### config.mk
export PLATFORM = asap7
export DESIGN_NAME = sram_rd_arbiter_flat
export DESIGN_NICKNAME = d
export VERILOG_FILES = /design/src/rtl/sram_rd_arbiter_pkg.sv /design/src/rtl/sram_rd_arbiter_if.sv /design/src/rtl/sram_rd_arbiter_rr_pick16.sv /design/src/rtl/sram_rd_arbiter.sv /design/src/flat_wrapper.sv
export SDC_FILE = /design/constraint.sdc
export NUM_CORES = 1
export LEC_CHECK = 0
export ABC_AREA = 1
export BUFFER_PORTS_ARGS = -buffer_cell BUFx2_ASAP7_75t_R
export CAP_MARGIN = 5
export CORE_MARGIN = 2
export CORE_UTILIZATION = 40
export CORNER = TC
export CTS_CLUSTER_DIAMETER = 10
export DETAILED_ROUTE_END_ITERATION = 6
export GPL_ROUTABILITY_DRIVEN = 0
export PLACE_DENSITY = 0.7
export SLEW_MARGIN = 20
export SYNTH_ARGS = -nofsm -noshare
export SYNTH_HDL_FRONTEND = slang
export SYNTH_SLANG_ARGS = --single-unit
### constraint.sdc
# times in ps, capacitances in fF
create_clock -name clk -period 615 [get_ports clk]
set_input_delay 30.75 -clock clk [delete_from_list [all_inputs] [get_ports clk]]
set_output_delay 30.75 -clock clk [all_outputs]
set_load 1 [all_outputs]
### src/rtl/sram_rd_arbiter_pkg.sv
// Shared constants and tag type for the SRAM read arbiter.
// D_width normally comes from define.svh; a 32-bit fallback keeps the slice standalone.
`ifndef D_width
`define D_width 32
`endif

package arb_pkg;
  localparam int unsigned NUM_REQ      = 16;
  localparam int unsigned MAX_SRAM_LAT = 4;
  localparam logic [4:0]  SEL_IDLE     = 5'd31;

  typedef struct packed {
    logic       valid;
    logic [3:0] id;
  } rd_tag_t;
endpackage

### src/rtl/sram_rd_arbiter_if.sv
// Requester/mux-facing bundle of the SRAM read arbiter; master is the arbiter side.
interface sram_rd_arbiter_if #(
  parameter int unsigned D_W = `D_width
) ();
  logic [arb_pkg::NUM_REQ-1:0] req_i;
  logic                        hold_i;
  logic [arb_pkg::NUM_REQ-1:0] gnt_o;
  logic [4:0]                  sel_o;
  logic                        r_enable_o;
  logic [D_W-1:0]              rdata_i;
  logic [arb_pkg::NUM_REQ-1:0] rvalid_o;
  logic [D_W-1:0]              rdata_o;

  modport master (
    input  req_i, hold_i, rdata_i,
    output gnt_o, sel_o, r_enable_o, rvalid_o, rdata_o
  );

  modport slave (
    output req_i, hold_i, rdata_i,
    input  gnt_o, sel_o, r_enable_o, rvalid_o, rdata_o
  );
endinterface

### src/rtl/sram_rd_arbiter_rr_pick16.sv
// Rotating priority encoder: first set bit of eligible searching upward from ptr, wrapping 15->0.
module rr_pick16 (
  input  logic [15:0] eligible,
  input  logic [3:0]  ptr,
  output logic        found,
  output logic [3:0]  idx
);
  logic [3:0] cand;

  always_comb begin
    found = 1'b0;
    idx   = '0;
    cand  = '0;
    for (int unsigned i = 0; i < 16; i++) begin
      cand = ptr + 4'(i);
      if (!found && eligible[cand]) begin
        found = 1'b1;
        idx   = cand;
      end
    end
  end
endmodule

### src/rtl/sram_rd_arbiter.sv
// Round-robin read arbiter in front of the 16:1 SRAM port mux, with read-latency tag tracking.
// Optional performance counters are enabled by defining ARB_PERF_CNT_EN.
module sram_rd_arbiter
  import arb_pkg::*;
#(
  parameter int unsigned NUM_REQ  = 16,
  parameter int unsigned SRAM_LAT = 1,
  parameter int unsigned D_W      = `D_width
) (
  input logic                clk,
  input logic                rst,
  sram_rd_arbiter_if.master  bus
`ifdef ARB_PERF_CNT_EN
  ,
  input  logic               perf_clr_i,
  output logic [31:0]        perf_gnt_cnt_o,
  output logic [31:0]        perf_conflict_cnt_o
`endif
);
  if (NUM_REQ != 16) begin : g_bad_num_req
    $error("sram_rd_arbiter: NUM_REQ must be 16");
  end
  if (SRAM_LAT < 1 || SRAM_LAT > MAX_SRAM_LAT) begin : g_bad_lat
    $error("sram_rd_arbiter: SRAM_LAT must be 1..4");
  end

  logic [NUM_REQ-1:0] gnt_q;
  logic [NUM_REQ-1:0] eligible;
  logic [NUM_REQ-1:0] win_onehot;
  logic [NUM_REQ-1:0] rvalid_c;
  logic [D_W-1:0]     rdata_c;
  logic [3:0]         id_q;
  logic [3:0]         rr_ptr;
  logic [3:0]         win_idx;
  logic               ren_q;
  logic               win_found;
  logic               win;
  rd_tag_t            tag_q [SRAM_LAT];
  rd_tag_t            tag_out;

  // Last cycle's winner is masked out so its address phase completes before it can win again.
  assign eligible = bus.req_i & ~gnt_q;
  assign win      = win_found & ~bus.hold_i;

  rr_pick16 u_pick (
    .eligible (eligible),
    .ptr      (rr_ptr),
    .found    (win_found),
    .idx      (win_idx)
  );

  always_comb begin
    win_onehot          = '0;
    win_onehot[win_idx] = 1'b1;
  end

  always_ff @(posedge clk or posedge rst) begin
    if (rst) begin
      gnt_q  <= '0;
      id_q   <= '0;
      ren_q  <= 1'b0;
      rr_ptr <= '0;
    end else if (win) begin
      gnt_q  <= win_onehot;
      id_q   <= win_idx;
      ren_q  <= 1'b1;
      rr_ptr <= win_idx + 4'd1;
    end else begin
      gnt_q  <= '0;
      id_q   <= '0;
      ren_q  <= 1'b0;
    end
  end

  assign bus.gnt_o      = gnt_q;
  assign bus.r_enable_o = ren_q;
  assign bus.sel_o      = ren_q ? {1'b0, id_q} : SEL_IDLE;

  // Stage 0 captures the access cycle; the last stage lines up with valid SRAM Q.
  always_ff @(posedge clk or posedge rst) begin
    if (rst) begin
      for (int unsigned i = 0; i < SRAM_LAT; i++) tag_q[i] <= '0;
    end else begin
      tag_q[0] <= {ren_q, id_q};
      for (int unsigned i = 1; i < SRAM_LAT; i++) tag_q[i] <= tag_q[i-1];
    end
  end

  assign tag_out = tag_q[SRAM_LAT-1];

  always_comb begin
    rvalid_c = '0;
    rdata_c  = '0;
    if (tag_out.valid) begin
      rvalid_c[tag_out.id] = 1'b1;
      rdata_c              = bus.rdata_i;
    end
  end

  assign bus.rvalid_o = rvalid_c;
  assign bus.rdata_o  = rdata_c;

`ifdef ARB_PERF_CNT_EN
  logic conflict;

  assign conflict = ($countones(eligible) >= 2) && !bus.hold_i;

  always_ff @(posedge clk or posedge rst) begin
    if (rst) begin
      perf_gnt_cnt_o      <= '0;
      perf_conflict_cnt_o <= '0;
    end else if (perf_clr_i) begin
      perf_gnt_cnt_o      <= '0;
      perf_conflict_cnt_o <= '0;
    end else begin
      if (ren_q && perf_gnt_cnt_o != '1)
        perf_gnt_cnt_o <= perf_gnt_cnt_o + 32'd1;
      if (conflict && perf_conflict_cnt_o != '1)
        perf_conflict_cnt_o <= perf_conflict_cnt_o + 32'd1;
    end
  end
`endif
endmodule

### src/flat_wrapper.sv
// flat-port wrapper written by rule: the top's interface ports become plain ports
module sram_rd_arbiter_flat import arb_pkg::*;
#(
  parameter int unsigned NUM_REQ  = 16,
  parameter int unsigned SRAM_LAT = 1,
  parameter int unsigned D_W      = `D_width
)
  (clk, rst, bus_req_i, bus_hold_i, bus_rdata_i, bus_gnt_o, bus_sel_o, bus_r_enable_o, bus_rvalid_o, bus_rdata_o);
  sram_rd_arbiter_if #(.D_W(D_W)) bus_i ();
  input logic clk;
  input logic rst;
  input wire logic [$bits(bus_i.req_i)-1:0] bus_req_i;
  input wire logic [$bits(bus_i.hold_i)-1:0] bus_hold_i;
  input wire logic [$bits(bus_i.rdata_i)-1:0] bus_rdata_i;
  output wire logic [$bits(bus_i.gnt_o)-1:0] bus_gnt_o;
  output wire logic [$bits(bus_i.sel_o)-1:0] bus_sel_o;
  output wire logic [$bits(bus_i.r_enable_o)-1:0] bus_r_enable_o;
  output wire logic [$bits(bus_i.rvalid_o)-1:0] bus_rvalid_o;
  output wire logic [$bits(bus_i.rdata_o)-1:0] bus_rdata_o;
  assign bus_i.req_i = bus_req_i;
  assign bus_i.hold_i = bus_hold_i;
  assign bus_i.rdata_i = bus_rdata_i;
  assign bus_gnt_o = bus_i.gnt_o;
  assign bus_sel_o = bus_i.sel_o;
  assign bus_r_enable_o = bus_i.r_enable_o;
  assign bus_rvalid_o = bus_i.rvalid_o;
  assign bus_rdata_o = bus_i.rdata_o;
  sram_rd_arbiter #(.NUM_REQ(NUM_REQ), .SRAM_LAT(SRAM_LAT), .D_W(D_W)) u_core (.clk(clk), .rst(rst), .bus(bus_i));
endmodule
### asap7_excerpts/config.mk
# From asap7/config.mk (excerpt)
# The design's config.mk overrides what is set with ?=.
export DONT_USE_CELLS          = *x1p*_ASAP7* *xp*_ASAP7*
export DONT_USE_CELLS          += SDF* ICG*
export MIN_ROUTING_LAYER       ?= M2
export MIN_CLK_ROUTING_LAYER   ?= M4
export MAX_ROUTING_LAYER       ?= M7
### asap7_excerpts/tech.lef
# From asap7/lef/asap7_tech_1x_201209.lef (excerpt)
LAYER M1
  TYPE ROUTING ;
  DIRECTION VERTICAL ;
  PITCH 0.036 ;
  WIDTH 0.018 ;
END M1
LAYER M2
  TYPE ROUTING ;
  DIRECTION HORIZONTAL ;
  WIDTH 0.018 ;
  PITCH 0.045 0.036 ;
END M2
LAYER M3
  TYPE ROUTING ;
  DIRECTION VERTICAL ;
  PITCH 0.036 ;
  WIDTH 0.018 ;
END M3
LAYER M4
  TYPE ROUTING ;
  DIRECTION HORIZONTAL ;
  PITCH 0.048 ;
  WIDTH 0.024 ;
END M4
LAYER M5
  TYPE ROUTING ;
  DIRECTION VERTICAL ;
  PITCH 0.048 ;
  WIDTH 0.024 ;
END M5
LAYER M6
  TYPE ROUTING ;
  DIRECTION HORIZONTAL ;
  PITCH 0.064 ;
  WIDTH 0.032 ;
END M6
LAYER M7
  TYPE ROUTING ;
  DIRECTION VERTICAL ;
  PITCH 0.064 ;
  WIDTH 0.032 ;
  TYPE ROUTING ;
  DIRECTION VERTICAL ;
END M7
# From asap7/lef/asap7sc7p5t_28_R_1x_220121a.lef (excerpt)
SITE asap7sc7p5t
  CLASS CORE ;
  SIZE 0.054 BY 0.270 ;
END asap7sc7p5t
### asap7_excerpts/setRC.tcl
# From asap7/setRC.tcl (excerpt)
# Resistance in kohm and capacitance in fF, per um of wire. Final timing uses extracted values instead.
set_layer_rc -layer M2 -resistance 4.62311E-02 -capacitance 1.84542E-01
set_layer_rc -layer M3 -resistance 3.63251E-02 -capacitance 1.53955E-01
set_layer_rc -layer M4 -resistance 2.03083E-02 -capacitance 1.89434E-01
set_layer_rc -layer M5 -resistance 1.93005E-02 -capacitance 1.71593E-01
set_layer_rc -layer M6 -resistance 1.18619E-02 -capacitance 1.76146E-01
set_layer_rc -layer M7 -resistance 1.25311E-02 -capacitance 1.47030E-01
set_wire_rc -signal -resistance 3.23151E-02 -capacitance 1.73323E-01
set_wire_rc -clock -resistance 5.13971E-02 -capacitance 1.44549E-01
### asap7_excerpts/cells.lib
/* An excerpt, not the whole library; the values are those that the flow read. Cells: for some kinds
   of gate, the type with the most total area after synthesis (run 1). It also covers part of the
   worst setup path after synthesis (run 1). Delay tables are given for some arcs of that path, cut
   to the rows and columns near its slews and loads. Where several tables fit an arc's edges, the
   slowest sets its delay; tables that set no delay on this path are left out. Further tables are
   examples, with their first few index points only. All files have the units and conditions of the
   first. Other cells, attributes and tables are omitted. */
/* asap7/lib/NLDM/asap7sc7p5t_AO_RVT_TT_nldm_211120.lib.gz */
library (asap7sc7p5t_AO_RVT_TT_nldm_211120) {
  delay_model : table_lookup;
  capacitive_load_unit (1,ff);
  leakage_power_unit : "1pW";
  time_unit : "1ps";
  voltage_unit : "1V";
  input_threshold_pct_fall : 50;
  input_threshold_pct_rise : 50;
  nom_temperature : 25;
  nom_voltage : 0.7;
  output_threshold_pct_fall : 50;
  output_threshold_pct_rise : 50;
  slew_lower_threshold_pct_fall : 10;
  slew_lower_threshold_pct_rise : 10;
  slew_upper_threshold_pct_fall : 90;
  slew_upper_threshold_pct_rise : 90;
  operating_conditions (PVT_0P7V_25C) {
    process : 1;
    temperature : 25;
    voltage : 0.7;
  }
  lu_table_template (delay_template_7x7_x1) {
    variable_1 : input_net_transition;
    variable_2 : total_output_net_capacitance;
  }
  power_lut_template (power_template_7x7_x1) {
    variable_1 : input_transition_time;
    variable_2 : total_output_net_capacitance;
  }
  cell (AOI21x1_ASAP7_75t_R) {
    area : 0.11664;
    leakage_power () {
      value : 126.959;
    }
    pin (Y) {
      direction : output;
      function : "(!A1 * !B) + (!A2 * !B)";
      timing () {
        related_pin : "B";
        timing_sense : negative_unate;
        timing_type : combinational;
        when : "(A1 * !A2)";
        cell_rise (delay_template_7x7_x1) {
          index_1 ("10, 20");
          index_2 ("0.72, 1.44");
          values ( \
            "11.7541, 14.7002", \
            "14.8806, 17.9231" \
          );
        }
      }
      internal_power () {
        related_pin : "B";
        when : "(!A1 * !A2)";
        rise_power (power_template_7x7_x1) {
          index_1 ("5, 10");
          index_2 ("0.36, 0.72, 1.44");
          values ( \
            "0.253657, 0.257604, 0.26242", \
            "0.247912, 0.252821, 0.257262" \
          );
        }
      }
    }
    pin (A1) {
      direction : input;
      capacitance : 1.11252;
    }
    pin (A2) {
      direction : input;
      capacitance : 0.963289;
    }
    pin (B) {
      direction : input;
      capacitance : 1.13437;
    }
  }
}
/* asap7/lib/NLDM/asap7sc7p5t_INVBUF_RVT_TT_nldm_220122.lib.gz */
library (asap7sc7p5t_INVBUF_RVT_TT_nldm_211120) {
  lu_table_template (delay_template_7x7_x1) {
    variable_1 : input_net_transition;
    variable_2 : total_output_net_capacitance;
  }
  cell (BUFx6f_ASAP7_75t_R) {
    area : 0.1458;
    pin (Y) {
      direction : output;
      function : "A";
      timing () {
        related_pin : "A";
        timing_sense : positive_unate;
        timing_type : combinational;
        cell_fall (delay_template_7x7_x1) {
          index_1 ("10, 20, 40");
          index_2 ("5.76, 11.52");
          values ( \
            "19.9362, 23.7036", \
            "23.4789, 27.2467", \
            "29.6023, 33.501" \
          );
        }
      }
    }
    pin (A) {
      direction : input;
      capacitance : 1.20287;
    }
  }
}
/* asap7/lib/NLDM/asap7sc7p5t_OA_RVT_TT_nldm_211120.lib.gz */
library (asap7sc7p5t_OA_RVT_TT_nldm_211120) {
  lu_table_template (delay_template_7x7_x1) {
    variable_1 : input_net_transition;
    variable_2 : total_output_net_capacitance;
  }
  cell (OAI21x1_ASAP7_75t_R) {
    area : 0.11664;
    leakage_power () {
      value : 140.085;
    }
    pin (Y) {
      direction : output;
      function : "(!A1 * !A2) + (!B)";
      timing () {
        related_pin : "A2";
        timing_sense : negative_unate;
        timing_type : combinational;
        cell_rise (delay_template_7x7_x1) {
          index_1 ("5, 10, 20");
          index_2 ("0.72, 1.44, 2.88");
          values ( \
            "10.3322, 13.1683, 18.7966", \
            "11.6909, 14.5349, 20.1832", \
            "14.1583, 17.2087, 22.8561" \
          );
        }
      }
    }
    pin (A1) {
      direction : input;
      capacitance : 1.1124;
    }
    pin (A2) {
      direction : input;
      capacitance : 0.952497;
    }
    pin (B) {
      direction : input;
      capacitance : 1.25069;
    }
  }
}
/* asap7/lib/NLDM/asap7sc7p5t_SEQ_RVT_TT_nldm_220123.lib */
library (asap7sc7p5t_SEQ_RVT_TT_nldm_220123) {
  lu_table_template (delay_template_7x7) {
    variable_1 : input_net_transition;
    variable_2 : total_output_net_capacitance;
  }
  power_lut_template (passive_power_template_7x1) {
    variable_1 : input_transition_time;
  }
  cell (DFFASRHQNx1_ASAP7_75t_R) {
    area : 0.37908;
    leakage_power () {
      value : 288.555;
    }
    pin (QN) {
      direction : output;
      function : "IQN";
      timing () {
        related_pin : "CLK";
        timing_sense : non_unate;
        timing_type : rising_edge;
        cell_fall (delay_template_7x7) {
          index_1 ("5, 10");
          index_2 ("2.88, 5.76");
          values ( \
            "67.2161, 80.6453", \
            "68.9454, 82.3745" \
          );
        }
      }
    }
    pin (CLK) {
      direction : input;
      capacitance : 0.462899;
      internal_power () {
        when : "(!D * !RESETN * !SETN * !QN)";
        rise_power (passive_power_template_7x1) {
          index_1 ("5, 10, 20");
          values ( \
            "0.267014, 0.264108, 0.259228" \
          );
        }
      }
    }
    pin (D) {
      direction : input;
      capacitance : 0.561679;
    }
    pin (RESETN) {
      direction : input;
      capacitance : 0.73979;
    }
    pin (SETN) {
      direction : input;
      capacitance : 1.07945;
    }
    ff (IQN,IQNN) {
      clear : "!SETN";
      clocked_on : "CLK";
      next_state : "!D";
      preset : "!RESETN";
    }
  }
}
/* asap7/lib/NLDM/asap7sc7p5t_SIMPLE_RVT_TT_nldm_211120.lib.gz */
library (asap7sc7p5t_SIMPLE_RVT_TT_nldm_211120) {
  lu_table_template (delay_template_7x7_x1) {
    variable_1 : input_net_transition;
    variable_2 : total_output_net_capacitance;
  }
  cell (NAND2x2_ASAP7_75t_R) {
    area : 0.1458;
    pin (Y) {
      direction : output;
      function : "(!A) + (!B)";
      timing () {
        related_pin : "B";
        timing_sense : negative_unate;
        timing_type : combinational;
        cell_fall (delay_template_7x7_x1) {
          index_1 ("20, 40, 80");
          index_2 ("2.88, 5.76, 11.52");
          values ( \
            "13.2746, 17.8812, 26.0806", \
            "17.0663, 23.338, 32.9277", \
            "21.5632, 30.1308, 43.3229" \
          );
        }
      }
    }
    pin (A) {
      direction : input;
      capacitance : 1.92205;
    }
    pin (B) {
      direction : input;
      capacitance : 2.03952;
    }
  }
  cell (NOR2x1_ASAP7_75t_R) {
    area : 0.08748;
    pin (Y) {
      direction : output;
      function : "(!A * !B)";
      timing () {
        related_pin : "B";
        timing_sense : negative_unate;
        timing_type : combinational;
        cell_rise (delay_template_7x7_x1) {
          index_1 ("10, 20, 40");
          index_2 ("0.72, 1.44");
          values ( \
            "9.71345, 12.7294", \
            "12.2779, 15.8252", \
            "15.6756, 20.4139" \
          );
        }
      }
    }
    pin (A) {
      direction : input;
      capacitance : 1.00136;
    }
    pin (B) {
      direction : input;
      capacitance : 1.01718;
    }
  }
  cell (XNOR2x1_ASAP7_75t_R) {
    area : 0.17496;
    pin (Y) {
      direction : output;
      function : "(A * B) + (!A * !B)";
      timing () {
        related_pin : "B";
        timing_sense : positive_unate;
        timing_type : combinational;
        when : "A";
        cell_fall (delay_template_7x7_x1) {
          index_1 ("10, 20");
          index_2 ("2.88, 5.76");
          values ( \
            "26.0556, 34.4887", \
            "29.5674, 38.0097" \
          );
        }
      }
    }
    pin (A) {
      direction : input;
      capacitance : 1.51956;
    }
    pin (B) {
      direction : input;
      capacitance : 1.51635;
    }
  }
}
### Yosys cells after proc, flatten, opt, wreduce, memory -nomap -nowiden

Index checks and enable logic that the tools add are counted.

* register bits after elaboration: 30
* input port bits: 51
* output and inout port bits: 70

* $add $sub $neg: 16
* magnitude comparators: 20
* muxes and demuxes: 74
* bitwise operators: 4
* reduce and logical (&&, ||, !) cells: 32

Operators with widths (number)
* < comparator 4 x 5 -> 1 bit, second input constant: 18
* 2-to-1 mux 4 bit: 17
* binary-select mux 1 bit (select 4 bit): 16
* 2-to-1 mux 1 bit: 35
* adder 4 bit, second input constant: 8
* 2-to-1 mux 16 bit: 2
* 2-to-1 mux 32 bit: 1
* logical AND 1 bit: 17
* adder 4 x 3 -> 4 bit, second input constant: 4
* bitwise AND 16 bit: 1
* NOT 16 bit: 1
* zero test 1 bit: 15
* adder 4 x 1 -> 4 bit, second input constant: 2
* adder 4 x 2 -> 4 bit, second input constant: 2
* demux 1 bit (select 4 bit): 2
* greater-or-equal comparator 4 x 1 -> 1 bit, second input constant: 2
* 2-to-1 mux 5 bit: 1
* bitwise AND 1 bit: 1
* NOT 1 bit: 1

### Logic depth before layout (Yosys ltp)

Gate-level depths: netlist (run 1).

* depth in word-level cells: 55
* gate-level depth with buffers: 26
* mapped depth without buffers: 25

### Cells and area by module

Synthesis (run 1) repeated with hierarchy kept, for this count alone.

* cell total of the unflattened synthesis: 568
* area total of the unflattened synthesis: 62.490 um^2

Modules (own cells, without submodules)
* rr_pick16: times used 1, cells an instance 378, area an instance 38.200 um^2, seq. area each 0.000 um^2
* sram_rd_arbiter: times used 1, cells an instance 190, area an instance 24.290 um^2, seq. area each 11.372 um^2

### Least setup slack after synthesis (run 1)

No wires, ideal clock.

* path type: reg2reg
* start point: register u_core.rr_ptr[1]
* end point: register u_core.gnt_q[12] (netlist: u_core.bus.gnt_o[12])
* setup time: 23.7 ps
* arrival: 529.9 ps
* required time: 591.3 ps
* slack: 61.4 ps
* cell stages (with the launch flop): 21
* buffers on the path: 2
* clock period less this slack: 553.6 ps
* cell sequence: DFFASRHQNx1 -> BUFx12f -> XNOR2x1 -> BUFx6f -> OAI21x1 -> AOI21x1 -> OAI21x1 -> NAND2x2 -> NAND2x2 -> NOR3x2 -> NAND3x2 -> NOR3x2 -> NAND3x2 -> NOR2x1 -> AO21x1 -> AOI21x1 -> OAI21x1 -> AOI21x1 -> AND3x1 -> NAND2x2 -> NOR2x1

* word-level cells in the longest chain between the ends: 53
* elaborated cells on any way between the ends: 116
* classes of those cells: 15 x add/sub; 2 x order compare; 67 x mux; 1 x bitwise; 31 x reduce/logical

Ends and longest elaborated chain
* start, declared: RTL line sram_rd_arbiter.sv:33 `logic [3:0] rr_ptr;`
* start signal, assigned: RTL line sram_rd_arbiter.sv:67 `rr_ptr <= win_idx + 4'd1;`
* parallel branches: the longest is 52 deep, another holds adder 4 x 1 -> 4 bit
* 2-to-1 mux 16 bit (*): RTL line sram_rd_arbiter.sv:63 `end else if (win) begin`
* end signal, assigned: RTL line sram_rd_arbiter.sv:64 `gnt_q <= win_onehot;`
* end, declared: RTL line sram_rd_arbiter.sv:27 `logic [NUM_REQ-1:0] gnt_q;`

Every way passes the cells marked *. The select of a mux whose other input is x is not followed.
A chain may end at the register's enable or synchronous reset.

### Worst setup path in the final report (run 1)

* start point: register u_core.rr_ptr[0]
* end point: register u_core.gnt_q[12] (netlist: u_core.bus.gnt_o[12])

The elaborated chain is that of the path after synthesis.

### The excerpt's cells in the synthesized netlist (run 1)

Instances and area
* DFFASRHQNx1: number 30, total area 11.372 um^2
* AOI21x1: number 84, total area 9.798 um^2
* OAI21x1: number 78, total area 9.098 um^2
* NOR2x1: number 44, total area 3.849 um^2
* NAND2x2: number 16, total area 2.333 um^2
* BUFx6f: number 6, total area 0.875 um^2
* XNOR2x1: number 1, total area 0.175 um^2
* types not in the excerpt (29): number 356, total area 32.353 um^2
* total: number 615, total area 69.853 um^2

### Slew, load and delay along the worst setup path after synthesis (run 1)

No wires, ideal clock.

* path type: reg2reg
* launch clock arrival: 0.0 ps

Arcs
* DFFASRHQNx1: pins CLK to QN, edge in and out rise to fall, slew at the input 0.0 ps, fanout 2, load capacitance 3.53 fF, cell delay 68.5 ps
* BUFx12f: pins A to Y, edge in and out fall to fall, slew at the input 42.3 ps, fanout 10, load capacitance 12.31 fF, cell delay 30.8 ps
* XNOR2x1: pins B to Y, edge in and out fall to fall, slew at the input 13.8 ps, fanout 6, load capacitance 5.17 fF, cell delay 34.1 ps
* BUFx6f: pins A to Y, edge in and out fall to fall, slew at the input 38.0 ps, fanout 10, load capacitance 8.92 fF, cell delay 31.1 ps
* OAI21x1: pins B to Y, edge in and out fall to rise, slew at the input 15.6 ps, fanout 2, load capacitance 1.65 fF, cell delay 11.4 ps
* AOI21x1: pins A1 to Y, edge in and out rise to fall, slew at the input 25.4 ps, fanout 2, load capacitance 1.51 fF, cell delay 16.3 ps
* OAI21x1: pins A2 to Y, edge in and out fall to rise, slew at the input 18.6 ps, fanout 1, load capacitance 2.04 fF, cell delay 19.2 ps
* NAND2x2: pins B to Y, edge in and out rise to fall, slew at the input 26.6 ps, fanout 4, load capacitance 4.82 fF, cell delay 18.0 ps
* NAND2x2: pins B to Y, edge in and out fall to rise, slew at the input 22.2 ps, fanout 3, load capacitance 4.27 fF, cell delay 20.5 ps
* NOR3x2: pins A to Y, edge in and out rise to fall, slew at the input 29.4 ps, fanout 3, load capacitance 3.79 fF, cell delay 20.6 ps
* NAND3x2: pins A to Y, edge in and out fall to rise, slew at the input 27.3 ps, fanout 3, load capacitance 5.00 fF, cell delay 25.4 ps
* NOR3x2: pins A to Y, edge in and out rise to fall, slew at the input 36.4 ps, fanout 3, load capacitance 3.82 fF, cell delay 22.5 ps
* NAND3x2: pins A to Y, edge in and out fall to rise, slew at the input 29.4 ps, fanout 3, load capacitance 5.73 fF, cell delay 27.8 ps
* NOR2x1: pins B to Y, edge in and out rise to fall, slew at the input 39.1 ps, fanout 3, load capacitance 1.68 fF, cell delay 20.5 ps
* AO21x1: pins A1 to Y, edge in and out fall to fall, slew at the input 23.5 ps, fanout 1, load capacitance 1.13 fF, cell delay 27.1 ps
* AOI21x1: pins B to Y, edge in and out fall to rise, slew at the input 13.4 ps, fanout 1, load capacitance 1.25 fF, cell delay 15.0 ps
* OAI21x1: pins B to Y, edge in and out rise to fall, slew at the input 21.9 ps, fanout 1, load capacitance 0.96 fF, cell delay 13.7 ps
* AOI21x1: pins A2 to Y, edge in and out fall to rise, slew at the input 14.8 ps, fanout 4, load capacitance 5.70 fF, cell delay 32.3 ps
* AND3x1: pins A to Y, edge in and out rise to rise, slew at the input 55.5 ps, fanout 2, load capacitance 3.15 fF, cell delay 45.0 ps
* NAND2x2: pins B to Y, edge in and out rise to fall, slew at the input 33.9 ps, fanout 4, load capacitance 4.06 fF, cell delay 18.3 ps
* NOR2x1: pins B to Y, edge in and out fall to rise, slew at the input 21.8 ps, fanout 1, load capacitance 0.56 fF, cell delay 11.8 ps

* arrival: 529.9 ps
* required time: 591.3 ps
* slack: 61.4 ps

==> insert_results.sql, run 1 <==
INSERT INTO impl_metrics (metric_group, metric, value, unit) VALUES
('floorplanning', 'core', '170', 'µm²'),
('critical_path', 'worst-path-max-fanout', '12', ''),
('critical_path', 'category_of_the_most_critical_setup_path', 'register to register', ''),
('grt', 'grt_util_all_layers', '7.28', '%'),
('sta', 'drv_slew', '0', ''),
('cts', 'clock_tree_from_tritoncts', 'done', ''),
('yosys', 'yosys.area.top_type', 'DFFASRHQNx1_ASAP7_75t_R', ''),
('cts', 'cts-root-buf', 'BUFx4_ASAP7_75t_R', ''),
('hold_path', 'min_path_type', 'primary input to register', ''),
('place', 'place_inst', '860', ''),
('cts', 'clkLatencyLatePin', '53', 'ps'),
('finish', 'num-nets-final', '839', ''),
('routing', 'routed_wire_length_per_instance', '2.09', 'µm'),
('hold_path', 'hold_path_end', 'u_core.bus.r_enable_o', ''),
('yosys', 'synth_seq_area_share', '16.3', '%'),
('grt', 'pin_count_of_the_biggest_net_entering_global_routing', '37', ''),
('yosys', 'synthesis.area', '69.9', 'µm²'),
('critical_path', 'critPathRequiredTime', '650', 'ps'),
('finish', 'fillerInstances', '969', ''),
('finish', 'seqCellArea', '11.4', 'µm²'),
('cts', 'cts_made_buffers', '5', ''),
('critical_path', 'reg2reg_setup_slack', '21', 'ps'),
('cts', 'clk_path_buf_depth', '2', ''),
('run_status', 'outcome', 'finished clean', ''),
('grt', 'grt_pass1_wl', '2820', 'µm'),
('place', 'estimated_wirelength_of_the_detail_placed_design', '1640', 'µm'),
('critical_path', 'regToRegEndpoint', 'u_core.bus.gnt_o[12]', ''),
('floorplanning', 'floorplan.initialDensity', '41.1', '%'),
('critical_path', 'worst-endpoint-arrival', '629', 'ps'),
('routing', 'drt-vias-per-instance', '6.61', ''),
('critical_path', 'timing.critical_path.from_type', 'register', ''),
('routing', 'drt_first_iter_violations', '104', ''),
('routing', 'drtPass1Iterations', '3', ''),
('critical_path', 'timing.reg2reg.worst_path_depth', '21', ''),
('sta', 'final_period_minus_worst_setup_slack', '594', 'ps'),
('place', 'placement.setup.worst_slack', '13.9', 'ps'),
('sta', 'rsz0062_at_grt', 'no', ''),
('yosys', 'area_fraction_of_the_dominant_cell_type_after_synthesis', '16.3', '%'),
('routing', 'dr_total_vias', '5834', ''),
('yosys', 'ys_types', '36', ''),
('place', 'io_buffers', '120', ''),
('sta', 'final.setup.tns', '0', 'ps'),
('sta', 'final_hold_viol_count', '0', ''),
('cts', 'clkSinkCount', '30', ''),
('routing', 'routed_wirelength', '1840', 'µm'),
('floorplanning', 'i_o_pins', '121', ''),
('sta', 'setup_violations', '0', ''),
('finish', 'antennaDiodeCount', '0', ''),
('critical_path', 'timing.critical_path.to_type', 'register', ''),
('job', 'drv_cap', '0', ''),
('sta', 'postLayoutSetupSlackWorst', '20.7', 'ps'),
('cts', 'depth_of_the_cts_h_tree', '2', ''),
('critical_path', 'cpMaxStageDelayCell', 'DFFASRHQNx1_ASAP7_75t_R', ''),
('floorplanning', 'die_height', '17.2', 'µm'),
('finish', 'multi_input_comb_area', '51.1', 'µm²'),
('sta', 'final.setup_skew', '3.14', 'ps'),
('yosys', 'syn_inst', '615', ''),
('finish', 'final_std_cells_w_o_fill', '883', ''),
('yosys', 'syn_avg_cell_area', '0.114', 'µm²'),
('grt', 'first_global_vias', '5345', ''),
('finish', 'area_delta_synth_final', '21.5', '%'),
('hold_path', 'hold-path-cell-count', '3', ''),
('floorplanning', 'die_area', '296', 'µm²'),
('floorplanning', 'std_cell_rows', '48', ''),
('yosys', 'postSynthRegisterBits', '30', ''),
('cts', 'clkTransAtPathRegs', '19', 'ps'),
('sta', 'timing.fmax', '1.68', 'GHz'),
('critical_path', 'timing.rr.start', 'u_core.rr_ptr[0]', ''),
('yosys', 'synth_top_cells_by_area', 'DFFASRHQNx1_ASAP7_75t_R, AOI21x1_ASAP7_75t_R, OAI21x1_ASAP7_75t_R', ''),
('floorplanning', 'dieWidth', '17.2', 'µm'),
('sta', 'final.period_utilization', '96.6', '%');
## stage by stage
step	area (µm²)	utilization, %	hold slack [ps]
final	84.8	49.9	12.9
after global routing	84.8	49.9	11.3
after CTS	83.1	48.9	12.3
after detailed placement	82.3	48.4	54.4
after global placement	82.3	48.4	53.3
after floorplan	71.1	-	47.0
## per-layer routing
| layer | up-vias | track usage, % | routed length (µm) |
|---|---|---|---|
| M7 | - | 0 | 0 |
| M6 | 0 | 0 | 0 |
| M5 | 0 | 2.69 | 106 |
| M4 | 127 | 1.24 | 143 |
| M3 | 353 | 15.7 | 961 |
| M2 | 3052 | 15.4 | 631 |
| M1 | 2302 | - | - |
## cells in the mapped netlist, types with 8 or more instances
library cell and n:
OAI21x1_ASAP7_75t_R 78, NAND2x1_ASAP7_75t_R 41, DFFASRHQNx1_ASAP7_75t_R 30, AND3x1_ASAP7_75t_R 38, OA21x2_ASAP7_75t_R 14, AOI21x1_ASAP7_75t_R 84
AO21x1_ASAP7_75t_R 27, AND2x2_ASAP7_75t_R 42, NOR2x2_ASAP7_75t_R 16, NAND2x2_ASAP7_75t_R 16, INVx1_ASAP7_75t_R 94, NAND3x1_ASAP7_75t_R 11
INVx2_ASAP7_75t_R 10, NOR2x1_ASAP7_75t_R 44, XOR2x2_ASAP7_75t_R 8
## layout make-up
| type | instances | share of cell area, % |
|---|---|---|
| Sequential cell | 30 | 13.4 |
| Inverter | 107 | 5.91 |
| Tap cell | 96 | 3.30 |
| Tie cell | 30 | 1.55 |
| Clock buffer | 6 | 0.808 |
| Timing Repair Buffer | 159 | 14.8 |
| Multi-Input combinational cell | 455 | 60.2 |
## worst max-delay path, delay by kind of cell, from the launching register on
family,cells,cell delay [ps]
AND/OR/NAND/NOR,12,300
flip-flops,1,66
buffers and inverters,5,115
AO/OA/AOI/OAI,4,81
## worst max-delay path by stage
stage | end | slack (ps) | depth (start not counted)
2_1_floorplan | u_core.bus.gnt_o[12] | 61 | 20
3_3_place_gp | u_core.bus.gnt_o[10] | 18 | 22
3_5_place_dp | u_core.bus.gnt_o[14] | 14 | 23
4_1_cts | u_core.bus.gnt_o[14] | 13 | 23
5_1_grt | u_core.bus.gnt_o[14] | 2 | 22
6_report | u_core.bus.gnt_o[12] | 21 | 21
## cell usage in the layout (no fill, tap or decap), types with 27 or more instances in the layout
cell type                instances
NAND2x1_ASAP7_75t_R             40
AND3x1_ASAP7_75t_R              37
NOR2x1_ASAP7_75t_R              44
TIEHIx1_ASAP7_75t_R             30
DFFASRHQNx1_ASAP7_75t_R         30
AND2x2_ASAP7_75t_R              42
AOI21x1_ASAP7_75t_R             84
OAI21x1_ASAP7_75t_R             78
INVx1_ASAP7_75t_R               94
BUFx2_ASAP7_75t_R              122
BUFx3_ASAP7_75t_R               29
AO21x1_ASAP7_75t_R              27
## cells by family (layout without fill, tap and decap cells)
logic type,Yosys count,after routing,share of synthesized area [%]
AO/OA/AOI/OAI,208,208,33.2
XOR/XNOR,10,10,2.32
buffers and inverters,129,272,10.6
flip-flops,30,30,16.3
other,1,30,0.0626
AND/OR/NAND/NOR,237,237,37.5
## sequential cells by signal, summed over array words and instances (netlist names)
signal                 flops
u_core.bus.gnt_o          16
u_core.bus.r_enable_o      1
u_core.id_q                4
u_core.rr_ptr              4
u_core.tag_out             5
## what timing repair did
action,CTS,global route
resized for setup,0,7
setup endpoints to repair,0,18
hold buffers,1,1
setup buffers,0,13
hold endpoints to repair,1,6
Power of run 1 is left out: the tool's default activity adds up to more than one toggle a clock period on the data nets, which glitch-free logic cannot reach.
==> inputs of run 2 (changes only) <==
CTS_CLUSTER_DIAMETER = not set   (was 10)
GPL_TIMING_DRIVEN = 0   (was not set)
==> insert_results.sql, run 2 (same netlist as run 1, synthesis figures left out) <==
INSERT INTO impl_metrics (metric_group, metric, value, unit) VALUES
('run_status', 'outcome', 'finished clean', ''),
('critical_path', 'cpMaxStageDelayCell', 'DFFASRHQNx1_ASAP7_75t_R', ''),
('critical_path', 'timing.critical_path.from_type', 'register', ''),
('finish', 'antennaDiodeCount', '0', ''),
('cts', 'clk_path_buf_depth', '2', ''),
('routing', 'postRouteAntennaNets', '0', ''),
('critical_path', 'reg2reg_setup_slack', '22', 'ps'),
('hold_path', 'min_path_type', 'primary input to async pin', ''),
('sta', 'timing.max_slew.rel_slack', '59.4', '%'),
('critical_path', 'timing.reg2reg.worst_path_depth', '21', ''),
('finish', 'most-common-layout-cells', 'BUFx2_ASAP7_75t_R, INVx1_ASAP7_75t_R, AOI21x1_ASAP7_75t_R, OAI21x1_ASAP7_75t_R, NOR2x1_ASAP7_75t_R', ''),
('finish', 'largest_reg_flops', '16', ''),
('finish', 'area_delta_synth_final', '21.1', '%'),
('place', 'estimated_wirelength_of_the_detail_placed_design', '1660', 'µm'),
('grt', 'grt_pass1_wl', '2860', 'µm'),
('critical_path', 'crit_path_max_incr_delay', '78', 'ps'),
('critical_path', 'worst-endpoint-arrival', '627', 'ps'),
('cts', 'clkLatencyLatePin', '53', 'ps'),
('finish', 'final_cell_area', '84.6', 'µm²'),
('routing', 'drt_first_iter_violations', '116', ''),
('cts', 'cts-root-buf', 'BUFx4_ASAP7_75t_R', ''),
('cts', 'cts-hold-fix-buffers', '0', ''),
('routing', 'drt-vias-per-instance', '6.77', ''),
('sta', 'final.period_utilization', '96.4', '%'),
('critical_path', 'category_of_the_most_critical_setup_path', 'register to register', ''),
('finish', 'mostFrequentLayoutCell', 'BUFx2_ASAP7_75t_R', ''),
('sta', 'postLayoutSetupSlackWorst', '22.0', 'ps'),
('finish', 'num-nets-final', '833', ''),
('floorplanning', 'die_height', '17.2', 'µm'),
('grt', 'first_global_vias', '5335', ''),
('cts', 'cts_made_buffers', '5', ''),
('sta', 'timing.fmax', '1.69', 'GHz'),
('floorplanning', 'floorplan.initialDensity', '41.1', '%'),
('routing', 'routed_wirelength', '1880', 'µm'),
('job', 'drv_cap', '0', ''),
('sta', 'final_hold_viol_count', '0', ''),
('routing', 'drc_errors', '0', ''),
('place', 'placement.setup.worst_slack', '13.7', 'ps'),
('floorplanning', 'die_area', '296', 'µm²'),
('floorplanning', 'core', '170', 'µm²'),
('floorplanning', 'dieWidth', '17.2', 'µm'),
('cts', 'depth_of_the_cts_h_tree', '2', ''),
('sta', 'final.setup_skew', '2.60', 'ps'),
('place', 'placed_cell_area', '82.7', 'µm²'),
('sta', 'rsz0062_at_grt', 'no', ''),
('critical_path', 'timing.critical_path.to_type', 'register', ''),
('routing', 'routed_wire_length_per_instance', '2.14', 'µm'),
('sta', 'final_period_minus_worst_setup_slack', '593', 'ps'),
('critical_path', 'critPathRequiredTime', '649', 'ps'),
('finish', 'fillerInstances', '981', ''),
('routing', 'dr_total_vias', '5941', ''),
('sta', 'setup_violations', '0', ''),
('cts', 'clkTransAtPathRegs', '18', 'ps'),
('finish', 'final_core_utilization', '49.7', '%'),
('cts', 'clock_tree_from_tritoncts', 'done', ''),
('sta', 'drv_slew', '0', ''),
('grt', 'pin_count_of_the_biggest_net_entering_global_routing', '31', ''),
('critical_path', 'regToRegEndpoint', 'u_core.bus.gnt_o[2]', ''),
('cts', 'clkSinkCount', '30', ''),
('floorplanning', 'std_cell_rows', '48', ''),
('grt', 'grt_overflow', '0', ''),
('critical_path', 'timing.rr.start', 'u_core.rr_ptr[1]', ''),
('sta', 'max_slew.worst_pin.slew', '130', 'ps'),
('finish', 'fraction_of_final_layout_cells_with_drive_strength_greater_than_1', '37.3', '%'),
('grt', 'grt_util_all_layers', '7.46', '%'),
('routing', 'drtPass1Iterations', '3', ''),
('sta', 'final.setup.tns', '0', 'ps'),
('floorplanning', 'i_o_pins', '121', ''),
('critical_path', 'worst-path-max-fanout', '11', ''),
('place', 'io_buffers', '120', ''),
('critical_path', 'worstPathCellList', 'BUFx12f -> XNOR2x1 -> BUFx6f -> OAI21x1 -> AOI21x1 -> OAI21x1 -> NAND2x2 -> NAND2x2 -> NOR3x2 -> NAND3x2 -> NOR3x2 -> NAND3x2 -> NOR3x2 -> NAND3x2 -> NOR2x2 -> AOI21x1 -> BUFx6f -> INVx6 -> NOR2x2 -> NAND2x2 -> NOR2x2', '');
[run 2: cell types whose count changed in the layout (fill, tap and decap cells not counted), moves of 2 or more]
cell and delta:
BUFx4f_ASAP7_75t_R +2, BUFx3_ASAP7_75t_R -16, INVx1_ASAP7_75t_R -2, INVx2_ASAP7_75t_R +2, BUFx2_ASAP7_75t_R +7
[run 2: layer usage]
metal	vias to the layer above	global-route usage (%)	wire, µm
M6	0	0	0
M5	0	2.90	120
M4	130	1.45	131
M1	2292	-	-
M2	3162	15.3	637
M7	-	0	0
M3	357	16.2	992
[run 2: cell type report]
class	instances	area (µm²)	area share [%]
well taps	96	2.80	3.31
tie cells	30	1.31	1.55
flip-flops and latches	30	11.4	13.4
inverters	107	5.04	5.97
multi-input cells	456	51.2	60.6
clock buffers	7	0.656	0.776
plain buffers	22	2.43	2.88
repair buffers	130	9.74	11.5
[run 2: metrics by stage]
step	instances	hold slack (ps)
floorplan	644	47.0
global placement	860	54.7
detailed placement	860	54.8
CTS	867	4.90
global route	878	2.95
finish	878	1.99
[run 2: repair_timing]
action                                 4_1_cts  5_1_grt
endpoints found under the hold margin        0        0
gates resized for setup                      0        4
setup buffers                                0       10
setup endpoints to repair                    0       13
[run 2: how the worst max path moves through the flow]
stage          cells after the start             start              endpoint
2_1_floorplan                     20  u_core.rr_ptr[1]  u_core.bus.gnt_o[12]
3_3_place_gp                      20  u_core.rr_ptr[1]  u_core.bus.gnt_o[12]
3_5_place_dp                      20  u_core.rr_ptr[1]  u_core.bus.gnt_o[12]
4_1_cts                           20  u_core.rr_ptr[1]  u_core.bus.gnt_o[12]
5_1_grt                           21  u_core.rr_ptr[1]   u_core.bus.gnt_o[2]
6_report                          21  u_core.rr_ptr[1]   u_core.bus.gnt_o[2]
[run 2: worst max-delay path: cells and delay by family (launching register included)]
family / cells / cell delay, ps
xor gates and xnor gates: 1 / 36
and+or+nand+nor: 12 / 272
DFF: 1 / 78
buffers and inverters: 4 / 103
AOI/OAI and AO/OA: 4 / 69
Power of run 2 is left out for the same reason.
==> inputs of run 3 (changes only) <==
PLACE_DENSITY = not set   (was 0.7)
==> insert_results.sql, run 3 (same netlist as run 1, synthesis figures left out) <==
INSERT INTO impl_metrics (metric_group, metric, value, unit) VALUES
('sta', 'final.setup.tns', '0', 'ps'),
('sta', 'max_slew.worst_pin.slew', '130', 'ps'),
('job', 'drv_cap', '0', ''),
('floorplanning', 'i_o_pins', '121', ''),
('critical_path', 'worstPathCellList', 'BUFx12f -> XOR2x2 -> BUFx6f -> AO21x2 -> AO21x1 -> AND2x2 -> NAND2x1 -> NAND2x2 -> NOR3x2 -> NAND3x2 -> NOR3x2 -> NAND3x2 -> NOR2x2 -> AOI21x1 -> BUFx6f -> INVx6 -> NOR2x2 -> NAND2x2 -> NOR2x2', ''),
('finish', 'fraction_of_final_layout_cells_with_drive_strength_greater_than_1', '37.5', '%'),
('cts', 'clkLatencyLatePin', '53', 'ps'),
('sta', 'final_period_minus_worst_setup_slack', '592', 'ps'),
('routing', 'drt_first_iter_violations', '107', ''),
('finish', 'most-common-layout-cells', 'BUFx2_ASAP7_75t_R, INVx1_ASAP7_75t_R, AOI21x1_ASAP7_75t_R, OAI21x1_ASAP7_75t_R, NOR2x1_ASAP7_75t_R', ''),
('critical_path', 'cpMaxStageDelayCell', 'DFFASRHQNx1_ASAP7_75t_R', ''),
('cts', 'clock_tree_from_tritoncts', 'done', ''),
('hold_path', 'min_path_type', 'primary input to async pin', ''),
('cts', 'clkSinkCount', '30', ''),
('routing', 'drc_errors', '0', ''),
('critical_path', 'critical-path-top-delay-family', 'simple AND/OR/NAND/NOR gates', ''),
('routing', 'drtPass1Iterations', '2', ''),
('routing', 'routed_wire_length_per_instance', '2.19', 'µm'),
('run_status', 'outcome', 'complete, but fails checks', ''),
('sta', 'timing.max_slew.rel_slack', '59.2', '%'),
('finish', 'area_delta_synth_final', '21.5', '%'),
('finish', 'num-nets-final', '835', ''),
('grt', 'grt_overflow', '0', ''),
('floorplanning', 'core', '170', 'µm²'),
('cts', 'cts-root-buf', 'BUFx4_ASAP7_75t_R', ''),
('critical_path', 'worst-endpoint-arrival', '628', 'ps'),
('sta', 'final.setup_skew', '2.49', 'ps'),
('finish', 'largest_reg_flops', '16', ''),
('routing', 'routed_wirelength', '1930', 'µm'),
('routing', 'dr_total_vias', '5898', ''),
('run_status', 'failed_checks', 'hold timing', ''),
('finish', 'antennaDiodeCount', '0', ''),
('critical_path', 'crit_path_frequent_cell', 'NOR2x2_ASAP7_75t_R', ''),
('critical_path', 'timing.critical_path.from_type', 'register', ''),
('sta', 'drv_slew', '0', ''),
('floorplanning', 'die_area', '296', 'µm²'),
('finish', 'seqCellArea', '11.4', 'µm²'),
('critical_path', 'reg2reg_setup_slack', '23', 'ps'),
('sta', 'setup_violations', '0', ''),
('place', 'io_buffers', '120', ''),
('sta', 'timing.fmax', '1.69', 'GHz'),
('critical_path', 'critPathRequiredTime', '651', 'ps'),
('critical_path', 'timing.critical_path.to_type', 'register', ''),
('floorplanning', 'floorplan.initialDensity', '41.1', '%'),
('cts', 'cts-hold-fix-buffers', '0', ''),
('cts', 'depth_of_the_cts_h_tree', '2', ''),
('finish', 'mostFrequentLayoutCell', 'BUFx2_ASAP7_75t_R', ''),
('critical_path', 'worst-path-max-fanout', '10', ''),
('floorplanning', 'die_height', '17.2', 'µm'),
('critical_path', 'category_of_the_most_critical_setup_path', 'register to register', ''),
('cts', 'clk_path_buf_depth', '2', ''),
('sta', 'final.period_utilization', '96.3', '%'),
('cts', 'clkTransAtPathRegs', '20', 'ps'),
('grt', 'pin_count_of_the_biggest_net_entering_global_routing', '31', ''),
('finish', 'fillerInstances', '946', ''),
('floorplanning', 'std_cell_rows', '48', ''),
('routing', 'postRouteAntennaNets', '0', ''),
('sta', 'finalHoldWorstSlack', '-2.92', 'ps'),
('grt', 'grt_pass1_wl', '2950', 'µm'),
('sta', 'rsz0062_at_grt', 'no', ''),
('critical_path', 'crit_path_max_incr_delay', '78', 'ps'),
('finish', 'multi_input_comb_area', '51.0', 'µm²'),
('critical_path', 'worstPathBufferInverterCount', '4', ''),
('place', 'estimated_wirelength_of_the_detail_placed_design', '1710', 'µm'),
('grt', 'first_global_vias', '5459', ''),
('routing', 'drt-vias-per-instance', '6.70', ''),
('floorplanning', 'dieWidth', '17.2', 'µm'),
('cts', 'cts_made_buffers', '5', ''),
('sta', 'final_hold_viol_count', '3', ''),
('grt', 'grt_util_all_layers', '7.71', '%');
-- run 3: path summary, 6_finish.rpt --
path	end	depth (start not counted)	startpoint
worst min register to register	u_core.tag_out[2]	1	u_core.id_q[2]
min in group clk	u_core.bus.r_enable_o	3	bus_hold_i
max in group asynchronous	u_core.bus.gnt_o[11]	2	rst
worst max register to register	u_core.bus.gnt_o[10]	19	u_core.rr_ptr[1]
worst max-delay path	u_core.bus.gnt_o[10]	19	u_core.rr_ptr[1]
worst min-delay path	u_core.tag_out[2]	2	rst
-- run 3: per-stage QoR --
step | setup slack [ps] | instances | hold WS [ps] | utilization (%) | area (µm²)
after global routing | 0.430 | 880 | 0.193 | 49.9 | 84.9
after detailed placement | 11.4 | 860 | 55.2 | 48.6 | 82.7
after floorplan | 61.4 | 644 | 47.0 | - | 71.1
after CTS | 11.5 | 867 | 5.41 | 49.2 | 83.6
after global placement | 14.1 | 860 | 55.0 | 48.6 | 82.7
final | 22.7 | 880 | -2.92 | 49.9 | 84.9
-- run 3: area by class of cell --
type / instances / share of cell area (%)
repair buffers: 133 / 11.8
multi-input cells: 455 / 60.1
clock buffers: 7 / 1.08
tie cells: 30 / 1.55
inverters: 107 / 5.92
flip-flops and latches: 30 / 13.4
plain buffers: 22 / 2.87
well taps: 96 / 3.30
-- run 3: per-layer routing --
metal  global-route usage (%)  wire length (µm)  part of all wire, %  vias up
M1                          -                 -                    -     2296
M7                          0                 0                    0        -
M6                          0                 0                    0        0
M2                       16.3               694                   36     3177
M5                       3.35               136                  7.0        0
M4                       1.53               117                  6.1      127
M3                       16.1               982                   51      298
-- run 3: timing repair --
item                       4_1_cts  5_1_grt
setup buffers                    0       13
setup endpoints to repair        0       13
gates resized for setup          0        3
Power of run 3 is left out for the same reason.
